`config.mk`:
```
export PLATFORM = asap7
export DESIGN_NAME = pipeline_consumer
export DESIGN_NICKNAME = d
export VERILOG_FILES = /design/src/rtl/pipeline_pkg.sv /design/src/rtl/consumer_lane.sv /design/src/rtl/pipeline_consumer.sv
export SDC_FILE = /design/constraint.sdc
export NUM_CORES = 1
export LEC_CHECK = 0
export BUFFER_PORTS_ARGS = -buffer_cell BUFx2_ASAP7_75t_R
export CAP_MARGIN = 40
export CORE_MARGIN = 1
export CORE_UTILIZATION = 30
export CORNER = BC
export DETAILED_ROUTE_END_ITERATION = 8
export PLACE_DENSITY = 0.53
export SLEW_MARGIN = 20
export SYNTH_ARGS = -nofsm -noshare
export SYNTH_HDL_FRONTEND = slang
export SYNTH_SLANG_ARGS = --single-unit
```
`constraint.sdc`:
```
# times in ps, capacitances in fF
create_clock -name clk -period 610 [get_ports clk]
set_input_delay 91.5 -clock clk [delete_from_list [all_inputs] [get_ports clk]]
set_output_delay 91.5 -clock clk [all_outputs]
set_load 2 [all_outputs]
```
`src/rtl/pipeline_pkg.sv`:
```
// rtl/pipeline_pkg.sv - shared lane state, pattern constants and expected-value helpers
package pipeline_pkg;

  localparam int IDX_W = 3;
  localparam int DRAIN_W = 4;
  localparam logic [31:0] PATTERN_SEED = 32'h10000;

  typedef enum logic [1:0] {
    ST_IDLE  = 2'd0,
    ST_TRACK = 2'd1,
    ST_FLUSH = 2'd2
  } lane_state_t;

  function automatic logic [31:0] expected_lane1(input logic [IDX_W-1:0] idx);
    return PATTERN_SEED << idx;
  endfunction

  function automatic logic [31:0] expected_lane2(input logic [IDX_W-1:0] idx);
    return PATTERN_SEED >> idx;
  endfunction

  // dir 0 walks the seed upward (lane 1), dir 1 walks it downward (lane 2)
  function automatic logic [31:0] expected_value(input logic dir, input logic [IDX_W-1:0] idx);
    return dir ? expected_lane2(idx) : expected_lane1(idx);
  endfunction

endpackage

```
`src/rtl/consumer_lane.sv`:
```
// rtl/consumer_lane.sv - one lane tracker: IDLE/TRACK/FLUSH FSM, index, drain and error counters
module consumer_lane
  import pipeline_pkg::*;
#(
  parameter int ERR_W        = 8,
  parameter int FLUSH_CYCLES = 2,
  parameter bit LANE_DIR     = 1'b0
) (
  input  logic              clk,
  input  logic              reset,
  input  logic [31:0]       beat,
  input  logic              valid,
  output logic              flush,
  output logic [ERR_W-1:0]  err_count,
  output logic              tracking,
  output logic [IDX_W-1:0]  idx,
  output logic              err_event
);

  lane_state_t        state_q, state_d;
  logic [IDX_W-1:0]   idx_q, idx_d;
  logic [DRAIN_W-1:0] drain_q, drain_d;
  logic [ERR_W-1:0]   err_q, err_d;
  logic               flush_q;

  always_ff @(posedge clk) begin
    if (reset) begin
      state_q <= ST_IDLE;
      idx_q   <= '0;
      drain_q <= '0;
      err_q   <= '0;
      flush_q <= 1'b0;
    end else begin
      state_q <= state_d;
      idx_q   <= idx_d;
      drain_q <= drain_d;
      err_q   <= err_d;
      flush_q <= (state_d == ST_FLUSH);
    end
  end

  always_comb begin
    state_d   = state_q;
    idx_d     = idx_q;
    drain_d   = drain_q;
    err_d     = err_q;
    err_event = 1'b0;
    case (state_q)
      ST_IDLE: begin
        if (valid && beat == expected_value(LANE_DIR, '0)) begin
          state_d = ST_TRACK;
          idx_d   = IDX_W'(1);
        end
      end
      ST_TRACK: begin
        if (valid) begin
          if (beat == expected_value(LANE_DIR, idx_q)) begin
            idx_d = idx_q + IDX_W'(1);
          end else begin
            state_d   = ST_FLUSH;
            drain_d   = '0;
            err_event = 1'b1;
            if (err_q != {ERR_W{1'b1}}) err_d = err_q + ERR_W'(1);
          end
        end
      end
      ST_FLUSH: begin
        // Last drain cycle returns to IDLE so FLUSH lasts exactly FLUSH_CYCLES
        if (drain_q == DRAIN_W'(FLUSH_CYCLES - 1)) begin
          state_d = ST_IDLE;
          idx_d   = '0;
          drain_d = '0;
        end else begin
          drain_d = drain_q + DRAIN_W'(1);
        end
      end
      default: begin
        state_d = ST_IDLE;
        idx_d   = '0;
        drain_d = '0;
      end
    endcase
  end

  assign flush     = flush_q;
  assign err_count = err_q;
  assign tracking  = (state_q == ST_TRACK);
  assign idx       = idx_q;

endmodule

```
`src/rtl/pipeline_consumer.sv`:
```
// rtl/pipeline_consumer.sv - two-lane pattern consumer with sticky alarm; PIPELINE_CONSUMER_CROSSCHECK_EN adds lane index cross-check
module pipeline_consumer
  import pipeline_pkg::*;
#(
  parameter int ERR_W        = 8,
  parameter int FLUSH_CYCLES = 2
) (
  input  logic              clk,
  input  logic              reset,
  input  logic [31:0]       pipeline1_outputs,
  input  logic [31:0]       pipeline2_outputs,
  input  logic [1:0]        out_valid,
  output logic              flush_1,
  output logic              flush_2,
  output logic [ERR_W-1:0]  err_count_1,
  output logic [ERR_W-1:0]  err_count_2,
  output logic [1:0]        locked,
  output logic              alarm
);

  logic [IDX_W-1:0] idx_1, idx_2;
  logic             err_event_1, err_event_2;
  logic             cross_hit;
  logic             alarm_q;

  consumer_lane #(
    .ERR_W(ERR_W), .FLUSH_CYCLES(FLUSH_CYCLES), .LANE_DIR(1'b0)
  ) u_lane1 (
    .clk(clk), .reset(reset), .beat(pipeline1_outputs), .valid(out_valid[0]),
    .flush(flush_1), .err_count(err_count_1), .tracking(locked[0]),
    .idx(idx_1), .err_event(err_event_1)
  );

  consumer_lane #(
    .ERR_W(ERR_W), .FLUSH_CYCLES(FLUSH_CYCLES), .LANE_DIR(1'b1)
  ) u_lane2 (
    .clk(clk), .reset(reset), .beat(pipeline2_outputs), .valid(out_valid[1]),
    .flush(flush_2), .err_count(err_count_2), .tracking(locked[1]),
    .idx(idx_2), .err_event(err_event_2)
  );

`ifdef PIPELINE_CONSUMER_CROSSCHECK_EN
  // Both lanes see the same upstream cadence, so their indices must agree
  assign cross_hit = (&locked) && (&out_valid) && (idx_1 != idx_2);
`else
  logic unused_idx;
  assign unused_idx = ^{idx_1, idx_2};
  assign cross_hit  = 1'b0;
`endif

  always_ff @(posedge clk) begin
    if (reset) begin
      alarm_q <= 1'b0;
    end else if (err_event_1 || err_event_2 || cross_hit) begin
      alarm_q <= 1'b1;
    end
  end

  assign alarm = alarm_q;

endmodule

```
`asap7_excerpts/config.mk`:
```
# Excerpt of asap7/config.mk
# The design's config.mk overrides what is set with ?=.
export DONT_USE_CELLS          = *x1p*_ASAP7* *xp*_ASAP7*
export DONT_USE_CELLS          += SDF* ICG*
export IO_PLACER_H             ?= M4
export IO_PLACER_V             ?= M5
export PLACE_DENSITY ?= 0.60
export MIN_ROUTING_LAYER       ?= M2
export MIN_CLK_ROUTING_LAYER   ?= M4
export MAX_ROUTING_LAYER       ?= M7
```
`asap7_excerpts/tech.lef`:
```
# Excerpt of asap7/lef/asap7_tech_1x_201209.lef
LAYER M2
  TYPE ROUTING ;
  DIRECTION HORIZONTAL ;
  WIDTH 0.018 ;
  PITCH 0.045 0.036 ;
END M2
LAYER M3
  TYPE ROUTING ;
  DIRECTION VERTICAL ;
  PITCH 0.036 ;
  WIDTH 0.018 ;
END M3
LAYER M4
  TYPE ROUTING ;
  DIRECTION HORIZONTAL ;
  PITCH 0.048 ;
  WIDTH 0.024 ;
END M4
LAYER M5
  TYPE ROUTING ;
  DIRECTION VERTICAL ;
  PITCH 0.048 ;
  WIDTH 0.024 ;
END M5
LAYER M6
  TYPE ROUTING ;
  DIRECTION HORIZONTAL ;
  PITCH 0.064 ;
  WIDTH 0.032 ;
END M6
LAYER M7
  TYPE ROUTING ;
  DIRECTION VERTICAL ;
  PITCH 0.064 ;
  WIDTH 0.032 ;
  TYPE ROUTING ;
  DIRECTION VERTICAL ;
END M7
# Excerpt of asap7/lef/asap7sc7p5t_28_R_1x_220121a.lef
SITE asap7sc7p5t
  CLASS CORE ;
  SIZE 0.054 BY 0.270 ;
END asap7sc7p5t
```
`asap7_excerpts/setRC.tcl`:
```
# Excerpt of asap7/setRC.tcl
# kohm/um and fF/um, for estimates until the routed wires are extracted.
set_layer_rc -layer M2 -resistance 4.62311E-02 -capacitance 1.84542E-01
set_layer_rc -layer M3 -resistance 3.63251E-02 -capacitance 1.53955E-01
set_layer_rc -layer M4 -resistance 2.03083E-02 -capacitance 1.89434E-01
set_layer_rc -layer M5 -resistance 1.93005E-02 -capacitance 1.71593E-01
set_layer_rc -layer M6 -resistance 1.18619E-02 -capacitance 1.76146E-01
set_layer_rc -layer M7 -resistance 1.25311E-02 -capacitance 1.47030E-01
set_wire_rc -signal -resistance 3.23151E-02 -capacitance 1.73323E-01
set_wire_rc -clock -resistance 5.13971E-02 -capacitance 1.44549E-01
```
`asap7_excerpts/cells.lib`:
```
/* Parts of the Liberty data used for synthesis and timing (excerpt, values as in the source). It
   holds, for a selection of cell families, the type with the most total area after synthesis of run
   1. It also covers part of the worst setup path after synthesis of run 1. Some of that path's arcs
   have their delay table, in full. Of an arc's conditions, only those that set its delay on the
   path are kept. Units and nominal conditions, the same in each file, are given once. Everything
   else is left out. */
/* asap7/lib/NLDM/asap7sc7p5t_AO_RVT_FF_nldm_211120.lib.gz */
library (asap7sc7p5t_AO_RVT_FF_nldm_211120) {
  delay_model : table_lookup;
  capacitive_load_unit (1,ff);
  leakage_power_unit : "1pW";
  time_unit : "1ps";
  voltage_unit : "1V";
  input_threshold_pct_fall : 50;
  input_threshold_pct_rise : 50;
  nom_temperature : 0;
  nom_voltage : 0.77;
  output_threshold_pct_fall : 50;
  output_threshold_pct_rise : 50;
  slew_lower_threshold_pct_fall : 10;
  slew_lower_threshold_pct_rise : 10;
  slew_upper_threshold_pct_fall : 90;
  slew_upper_threshold_pct_rise : 90;
  operating_conditions (PVT_0P77V_0C) {
    process : 1;
    temperature : 0;
    voltage : 0.77;
  }
  lu_table_template (delay_template_7x7_x1) {
    variable_1 : input_net_transition;
    variable_2 : total_output_net_capacitance;
  }
  cell (AO21x1_ASAP7_75t_R) {
    area : 0.08748;
    leakage_power () {
      value : 82.0151;
    }
    pin (Y) {
      direction : output;
      function : "(A1 * A2) + (B)";
    }
    pin (A1) {
      direction : input;
      capacitance : 0.620008;
    }
    pin (A2) {
      direction : input;
      capacitance : 0.634173;
    }
    pin (B) {
      direction : input;
      capacitance : 0.634463;
    }
  }
  cell (AO221x1_ASAP7_75t_R) {
    area : 0.1458;
    pin (Y) {
      direction : output;
      function : "(A1 * A2) + (B1 * B2) + (C)";
      timing () {
        related_pin : "C";
        timing_sense : positive_unate;
        timing_type : combinational;
        when : "(A1 * !A2 * B1 * !B2)";
        cell_fall (delay_template_7x7_x1) {
          index_1 ("5, 10, 20, 40, 80, 160, 320");
          index_2 ("0.72, 1.44, 2.88, 5.76, 11.52, 23.04, 46.08");
          values ( \
            "20.9785, 23.5442, 27.8095, 35.2134, 48.896, 75.6456, 128.899", \
            "22.1031, 24.6781, 28.9409, 36.3468, 50.0355, 76.7738, 130.036", \
            "24.3661, 26.9338, 31.2034, 38.6154, 52.3054, 79.046, 132.306", \
            "28.2095, 30.8302, 35.1951, 42.6487, 56.3436, 83.0767, 136.345", \
            "34.0068, 36.7538, 41.2167, 48.8218, 62.7163, 89.6263, 142.861", \
            "42.6049, 45.5528, 50.1804, 57.9306, 71.8951, 98.8605, 152.445", \
            "55.3827, 58.6774, 63.7571, 71.9128, 86.1203, 113.055, 166.373" \
          );
        }
      }
    }
    pin (A1) {
      direction : input;
      capacitance : 0.524398;
    }
    pin (A2) {
      direction : input;
      capacitance : 0.490212;
    }
    pin (B1) {
      direction : input;
      capacitance : 0.570435;
    }
    pin (B2) {
      direction : input;
      capacitance : 0.537586;
    }
    pin (C) {
      direction : input;
      capacitance : 0.534412;
    }
  }
}
/* asap7/lib/NLDM/asap7sc7p5t_INVBUF_RVT_FF_nldm_220122.lib.gz */
library (asap7sc7p5t_INVBUF_RVT_FF_nldm_211120) {
  cell (INVx1_ASAP7_75t_R) {
    area : 0.04374;
    leakage_power () {
      value : 32.6162;
    }
    pin (Y) {
      direction : output;
      function : "!A";
    }
    pin (A) {
      direction : input;
      capacitance : 0.683716;
    }
  }
}
/* asap7/lib/NLDM/asap7sc7p5t_SIMPLE_RVT_FF_nldm_211120.lib.gz */
library (asap7sc7p5t_SIMPLE_RVT_FF_nldm_250407) {
  lu_table_template (delay_template_7x7) {
    variable_1 : input_net_transition;
    variable_2 : total_output_net_capacitance;
  }
  cell (NAND2x1_ASAP7_75t_R) {
    area : 0.08748;
    pin (Y) {
      direction : output;
      function : "(!A) + (!B)";
      timing () {
        related_pin : "A";
        timing_sense : negative_unate;
        timing_type : combinational;
        cell_rise (delay_template_7x7) {
          index_1 ("5, 10, 20, 40, 80, 160, 320");
          index_2 ("0.72, 1.44, 2.88, 5.76, 11.52, 23.04, 46.08");
          values ( \
            "7.75494, 9.7572, 13.6493, 21.2951, 36.4812, 66.7706, 127.311", \
            "9.39398, 11.4082, 15.3268, 23.0008, 38.2052, 68.507, 129.047", \
            "12.2943, 14.6909, 18.764, 26.4519, 41.6977, 72.0438, 132.584", \
            "16.4925, 19.5726, 24.8797, 33.49, 48.736, 79.0879, 139.679", \
            "22.6271, 26.6672, 33.6571, 44.9163, 62.784, 93.2773, 153.858", \
            "31.9254, 37.2873, 46.4897, 61.2265, 84.8613, 121.191, 182.38", \
            "47.13, 54.009, 65.6682, 85.2453, 116.418, 164.373, 238.201" \
          );
        }
      }
    }
    pin (A) {
      direction : input;
      capacitance : 1.07898;
    }
    pin (B) {
      direction : input;
      capacitance : 1.08055;
    }
  }
  cell (OR3x1_ASAP7_75t_R) {
    area : 0.08748;
    cell_leakage_power : 72.8067;
    leakage_power () {
      value : 72.8067;
    }
    pin (Y) {
      direction : output;
      function : "(A) + (B) + (C)";
    }
    pin (A) {
      direction : input;
      capacitance : 0.653695;
    }
    pin (B) {
      direction : input;
      capacitance : 0.613187;
    }
    pin (C) {
      direction : input;
      capacitance : 0.646268;
    }
  }
  cell (OR5x1_ASAP7_75t_R) {
    area : 0.11664;
    pin (Y) {
      direction : output;
      function : "(A) + (B) + (C) + (D) + (E)";
      timing () {
        related_pin : "E";
        timing_sense : positive_unate;
        timing_type : combinational;
        cell_fall (delay_template_7x7) {
          index_1 ("5, 10, 20, 40, 80, 160, 320");
          index_2 ("0.72, 1.44, 2.88, 5.76, 11.52, 23.04, 46.08");
          values ( \
            "31.5083, 34.6834, 39.835, 48.3359, 63.0679, 90.3514, 143.77", \
            "32.3439, 35.5111, 40.6736, 49.1681, 63.9006, 91.1815, 144.6", \
            "33.7983, 36.968, 42.1233, 50.6051, 65.3382, 92.6386, 146.06", \
            "36.176, 39.3605, 44.5211, 53.0345, 67.7755, 95.0875, 148.482", \
            "39.1863, 42.4702, 47.7857, 56.4203, 71.3412, 98.781, 152.188", \
            "43.464, 46.8916, 52.3713, 61.2829, 76.4368, 104.05, 157.606", \
            "50.9656, 54.6716, 60.5459, 69.905, 85.5438, 113.487, 167.243" \
          );
        }
      }
    }
    pin (A) {
      direction : input;
      capacitance : 0.56734;
    }
    pin (B) {
      direction : input;
      capacitance : 0.522478;
    }
    pin (C) {
      direction : input;
      capacitance : 0.520474;
    }
    pin (D) {
      direction : input;
      capacitance : 0.52088;
    }
    pin (E) {
      direction : input;
      capacitance : 0.561649;
    }
  }
}
/* asap7/lib/NLDM/asap7sc7p5t_SEQ_RVT_FF_nldm_220123.lib */
library (asap7sc7p5t_SEQ_RVT_FF_nldm_220123) {
  cell (DFFHQNx1_ASAP7_75t_R) {
    area : 0.2916;
    leakage_power () {
      value : 150.698;
    }
    pin (QN) {
      direction : output;
      function : "IQN";
    }
    pin (CLK) {
      direction : input;
      capacitance : 0.52201;
    }
    pin (D) {
      direction : input;
      capacitance : 0.62135;
    }
    ff (IQN,IQNN) {
      clocked_on : "CLK";
      next_state : "!D";
    }
  }
}
```
# --- Cells and area after synthesis of run 1, for the excerpt's cell types ---
synth_cells_by_type:
  columns: ["cell", "count", "total_area_um2"]
  rows:
  - ["DFFHQNx1", 35, 10.206]
  - ["INVx1", 57, 2.493]
  - ["AO21x1", 28, 2.449]
  - ["OR3x1", 24, 2.100]
  - ["NAND2x1", 23, 2.012]
  - ["OR5x1", 15, 1.750]
  - ["AO221x1", 5, 0.729]
  - ["other types (28)", 172, 18.094]
  - ["total", 359, 39.833]

# --- Cell delays on the worst setup path before layout of run 1 ---
# OpenSTA, ideal clock, no wires.
synth_path_start:
  path_kind: "input to register"
  input_arrival_ps: 91.5
synth_path_arcs:
  columns: ["cell", "arc", "edge_in_out", "input_transition_ps", "fanout", "output_load_fF", "arc_delay_ps", "t_out_ps"]
  rows:
  - ["OR4x1", "D->Y", "fall->fall", 0.0, 1, 0.56, 24.0, 115.5]
  - ["OR5x1", "E->Y", "fall->fall", 9.1, 1, 0.64, 31.9, 147.4]
  - ["OR3x2", "C->Y", "fall->fall", 10.9, 5, 4.03, 30.3, 177.7]
  - ["AO221x1", "C->Y", "fall->fall", 16.8, 2, 1.67, 26.9, 204.6]
  - ["OA211x2", "A2->Y", "fall->fall", 13.4, 5, 3.80, 28.8, 233.4]
  - ["BUFx6f", "A->Y", "fall->fall", 17.1, 10, 9.33, 18.9, 252.3]
  - ["NAND2x1", "A->Y", "fall->rise", 11.5, 1, 0.65, 9.6, 261.9]
  - ["AND3x2", "C->Y", "rise->rise", 10.2, 1, 0.62, 19.9, 281.9]
synth_path_end:
  arrival_ps: 281.9
  t_required_ps: 594.8
  path_slack_ps: 312.9

==> flow_summary.ini, run 1 <==
[status]
outcome = finished, final reports clean

[detailed_routing]
wl_m2_um = 363
viasPerCell = 6.82
dr.pass1.iters = 4
wl_m4_um = 78
drc_errors = 0
via_count = 3534
drtAntennaViolNets = 0
dr.first_iter.drc_count = 97
routedWlPerCell_um = 1.77
dr_wl_m3_um = 430
drt-total-wl_um = 918

[synthesis]
synth_xor_area_share_pct = 0.805
syn_inst = 359
synth_area_per_cell_um2 = 0.111
synth_top_area_share_pct = 25.6
yosysWarningCount = 1
synthSimpleGateAreaFrac_pct = 38.6
synth_nets = 427
synthAdderAreaFrac_pct = 0
synth_comb_area_leader = simple AND/OR/NAND/NOR gates
ys_types = 35
yosys-top-cells-area = DFFHQNx1 26%, INVx1 6.3%, AO21x1 6.1%
synth_top_area_cell = DFFHQNx1
synth-compound-area-share_pct = 24.9
ys_ff_latch = 35
synth_area_um2 = 39.8
ys_seq_area_share_pct = 25.6

[worst_setup_path]
end_kind = register
r2r_start = u_lane2.idx[0]
slowest_stage = DFFHQNx1
max_stage_delay_ps = 73
crit_fanout = 14
criticalPathCategory = register to register
cp.buffers_inverters = 1
cpMostUsedCell = OA211x2
cp_cell_sequence = INVx1 -> OA211x2 -> OR3x1 -> AO32x1 -> OA211x2 -> NAND2x1 -> AND3x2
crit_arrival_ps = 308
required_ps = 643
critPathLaunch = u_lane2.idx[0]
critPathTopFamily = compound AO/OA/AOI/OAI gates
crit_path_start_kind = register

[placed_design]
pre_cts_slack_ps = 294
place.port_buffers = 88
place_congestion = 0.553
placed_area_um2 = 47.2
dpl.hpwl_um = 730

[clocking]
clock_latency_ps = 41
clk_pin_slew_ps = 15
numCtsBuffers = 5
root_buffer = BUFx4
post-cts-setup-buffers = 0
cts.sinks = 35
ctsHtreeMaxLevel = 2
cts_tree = built
postCtsHoldBufs = 0
cts-resized-gates = 0
ctsLongestPathBuffers = 2

[layout]
antennaDiodeCount = 0
finish.instance_area_um2 = 47.8
drive_gt1_share_pct = 33.9
final_cell_mix = 89 x BUFx2, 57 x INVx1, 35 x DFFHQNx1
fin_nets = 503
final_common_cell = BUFx2
fillers = 693
area_growth_pct = 20.0

[sta]
hold_viol = 0
final.min_clock_period_ps = 276
maxSlewHeadroom_pct = 53.0
drv_slew = 0
timing.final.ws_setup_ps = 334
fmax_mhz = 3630
fin_crit_sh_pct = 45.2
tightest_slew_ps = 150
fin_worst_skew_ps = 2.06
holdWs_ps = 39.6
fin_setup_tns_ps = 0
finalSetupViolCount = 0
rsz0062_at_grt = no

[floorplan]
start_util_pct = 30.7
die_x_um = 13.5
io_pins = 89
core_um2 = 130
die_area_um2 = 183
die_h_um = 13.5
rows = 42

[grt]
grt_usage_pct = 6.08
grt_pass1_wl_um = 1480
grt-ovfl-total = 0
grt_max_degree = 31
grt_pass1_vias = 3426

[power_and_ir_drop]
comb_power_share_pct = 13.3
p_sw_mw = 0.0376
p_int_mw = 0.119
p_leak_nw = 29.5
p_per_area_mw_per_mm2 = 3270
ir_drop_uv = 981
p_clk_share_pct = 31.6
seqPwrFrac_pct = 55.2
switching_share_pct = 24.0

[flow_run]
drv_cap = 0

[hold_path]
hp-class = register to register
worstHoldStart = u_lane1.err_count[7]
## logic make-up (layout without fill, tap and decap cells)
group / after synthesis / after routing
DFF: 35 / 35
and+or+nand+nor: 160 / 160
buffers and inverters: 77 / 152
AOI/OAI and AO/OA: 85 / 85
xor gates and xnor gates: 2 / 2
## path summary, 6_finish.rpt
| path | endpoint | cells after the start | slack, ps |
|---|---|---|---|
| min | u_lane1.err_count[7] | 1 | 40 |
| max | u_lane2.err_count[6] | 7 | 334 |
| min reg2reg | u_lane1.err_count[7] | 1 | 40 |
| max reg2reg | u_lane2.err_count[6] | 7 | 334 |
## per-stage QoR
stage / instances / utilization, % / power, mW
floorplan: 359 / - / 0.0983
global placement: 512 / 36.4 / 0.110
detailed placement: 512 / 36.4 / 0.110
CTS: 518 / 36.8 / 0.158
global route: 518 / 36.8 / 0.161
finish: 518 / 36.8 / 0.156
## cells in the mapped netlist
library cell,count
AND2x2,7
AND3x1,21
AND3x2,5
AND4x1,8
AND4x2,1
AND5x1,7
AO21x1,28
AO221x1,5
AO22x1,2
AO31x2,1
AO32x1,3
AOI211x1,1
AOI21x1,9
AOI221x1,1
BUFx2,16
BUFx3,2
BUFx6f,1
DFFHQNx1,35
INVx1,57
INVx2,1
NAND2x1,23
NAND2x2,1
NAND3x1,2
NOR2x1,17
OA211x2,11
OA21x2,10
OA31x2,5
OAI21x1,9
OR2x2,8
OR3x1,24
OR3x2,1
OR4x1,20
OR5x1,15
XNOR2x2,1
XOR2x2,1
## flip-flops by register name (all words and copies together) (netlist names)
register	cells
u_lane1.state_q	1
u_lane1.flush	1
u_lane2.err_count	8
u_lane1.idx	3
u_lane1.drain_q	4
alarm	1
u_lane2.drain_q	4
u_lane2.idx	3
u_lane2.state_q	1
u_lane2.flush	1
u_lane1.err_count	8
## worst reg2reg max path: stages, from the launching register on
cell	delay [ps]
DFFHQNx1	73
INVx1	28
OA211x2	30
OR3x1	21
AO32x1	31
OA211x2	44
NAND2x1	20
AND3x2	21
## metal layers
layer / part of all wire (%) / vias to the layer above / GRT usage (%)
M7: 0 / - / 0
M6: 0 / 0 / 0
M5: 4.9 / 0 / 2.22
M4: 8.5 / 52 / 2.67
M3: 47 / 188 / 12.0
M2: 40 / 1845 / 12.8
M1: - / 1449 / -
## power groups by stage
| stage | sequential, mW | clock (mW) | combinational (mW) |
|---|---|---|---|
| 2_1_floorplan | 0.0894 | 0 | 0.00890 |
| 3_3_place_gp | 0.0894 | 0 | 0.0206 |
| 3_5_place_dp | 0.0894 | 0 | 0.0208 |
| 4_1_cts | 0.0863 | 0.0507 | 0.0209 |
| 5_1_grt | 0.0862 | 0.0529 | 0.0218 |
| 6_report | 0.0863 | 0.0494 | 0.0208 |
## final cells by class
| cell class | instances | area [µm²] | area share, % |
|---|---|---|---|
| multi-input combinational | 247 | 25.6 | 53.5 |
| sequential | 35 | 10.2 | 21.4 |
| clock buffer | 6 | 0.583 | 1.22 |
| tap | 84 | 2.45 | 5.13 |
| inverter | 58 | 2.55 | 5.34 |
| timing repair buffer | 88 | 6.42 | 13.4 |
No activity file was read; power rests on OpenSTA's default activity.
==> run 2: changes to the inputs <==
- PLACE_DENSITY: 0.53 -> 0.55
- clock period: 610 -> 240 ps (I/O delays scaled with it)
==> run 2 against run 1 <==
Critical path depth unchanged; final area up 5.3%; worst setup slack lost 330 ps; sequential power grew to 2.5 times the previous value; die area is the same; clock-buffer cell count is 2 higher; routed wire length increased by 2.0%; flip-flop and latch count unchanged; core utilization up 2.0 points; hold slack worse by 22 ps; critical path type unchanged; critical endpoint is now u_lane2.idx[2].
==> flow_summary.ini, run 2 (synthesis gave the netlist of run 1 again) <==
[detailed_routing]
dr_wl_m3_um = 444
dr.first_iter.drc_count = 115
wl_m4_um = 82
drtAntennaViolNets = 0
viasPerCell = 6.73
drc_errors = 0
wl_m2_um = 365
dr.pass1.iters = 3
drt-total-wl_um = 936
via_count = 3655
routedWlPerCell_um = 1.72

[worst_setup_path]
slowest_stage = DFFHQNx1
required_ps = 270
crit_path_start_kind = register
rrSetupSlack_ps = 9
end_kind = register
max_stage_delay_ps = 45
cp_cell_sequence = INVx1 -> OA211x2 -> OR3x1 -> AO32x2 -> OR5x1 -> OR4x1 -> AOI21x1
crit_fanout = 6
crit_arrival_ps = 261
criticalPathCategory = register to register

[power_and_ir_drop]
ir_drop_uv = 2820
p_total_mw = 0.437
p_per_area_mw_per_mm2 = 8690
p_leak_nw = 33.3

[clocking]
root_buffer = BUFx4
clock_latency_ps = 41
numCtsBuffers = 5
cts.sinks = 35
cts_tree = built
ctsHtreeMaxLevel = 2
clk_pin_slew_ps = 16
ctsLongestPathBuffers = 2
postCtsHoldBufs = 0

[layout]
drive_gt1_share_pct = 37.9
area_growth_pct = 26.4
multi_input_area_um2 = 25.7
fillers = 687
register_area_um2 = 10.2
final_cell_mix = 90 x BUFx2, 57 x INVx1, 34 x DFFHQNx1
finish.instance_area_um2 = 50.3
final_common_cell = BUFx2
fin_nets = 526
fin_util_pct = 38.8
antennaDiodeCount = 0

[grt]
grt-ovfl-total = 0
grt_max_degree = 30
grt_pass1_wl_um = 1520
grt_usage_pct = 6.31
grt_pass1_vias = 3610

[hold_path]
hp-class = input port to register

[placed_design]
dpl.hpwl_um = 752
place.port_buffers = 88
pre_cts_slack_ps = -14.3
place_congestion = 0.556
placed_area_um2 = 49.3

[sta]
maxSlewHeadroom_pct = 81.9
final.min_clock_period_ps = 231
tightest_slew_ps = 58.0
finalSetupViolCount = 0
fin_worst_skew_ps = 2.04
fmax_mhz = 4330
hold_viol = 0
fin_crit_sh_pct = 96.3
timing.final.ws_setup_ps = 8.86
rsz0062_at_grt = no
drv_slew = 0
holdWs_ps = 17.2

[floorplan]
rows = 42
die_x_um = 13.5
die_h_um = 13.5
start_util_pct = 30.7
die_area_um2 = 183
io_pins = 89
core_um2 = 130

[status]
outcome = finished, final reports clean

[flow_run]
drv_cap = 0
[run 2: changes by cell type in the layout (fill, tap and decap cells not counted), sizes merged]
cell / change
BUF: +24
OA211: +1
[run 2: final cells by class]
cell class | instances | area share, %
sequential | 35 | 20.3
clock buffer | 8 | 1.77
tap | 84 | 4.87
multi-input combinational | 248 | 51.1
inverter | 58 | 5.07
timing repair buffer | 110 | 16.9
[run 2: worst paths after layout]
check,cells after the start,end,startpoint
hold reg to reg,1,u_lane1.err_count[7],u_lane1.err_count[7]
setup / recovery,7,u_lane2.idx[2],u_lane2.idx[0]
hold / removal,2,u_lane1.flush,reset
setup reg to reg,7,u_lane2.idx[2],u_lane2.idx[0]
[run 2: metal layers]
layer,track usage [%],part of all wire [%],up-vias
M7,0,0,-
M6,0,0,0
M5,2.03,4.7,0
M4,2.80,8.8,51
M3,12.6,47,195
M2,13.3,39,1909
M1,-,-,1500
[run 2: through the flow]
| stage | instances | TNS, ps |
|---|---|---|
| final | 543 | 0 |
| after global routing | 543 | 0 |
| after CTS | 542 | 0 |
| after detailed placement | 534 | -118 |
| after global placement | 534 | -101 |
| after floorplan | 359 | -3.10 |
[run 2: power breakdown]
group	internal (mW)	switching (mW)	total, mW	leakage [nW]
Clock	0.0885	0.0757	0.164	0.696
Sequential	0.219	0.0000000000133	0.219	5.82
Combinational	0.0284	0.0257	0.0541	26.8
Total	0.336	0.101	0.437	33.3
[run 2: timing repair]
item,in CTS,in global routing
gates resized for setup,0,2
endpoints found under the setup margin,0,7
setup buffers,0,0
[run 2: worst max-delay path, delay by kind of cell, from the launching register on]
family	cells	cell delay [ps]
AND/OR/NAND/NOR	3	87
AO/OA/AOI/OAI	3	69
flip-flops	1	45
buffers and inverters	1	17
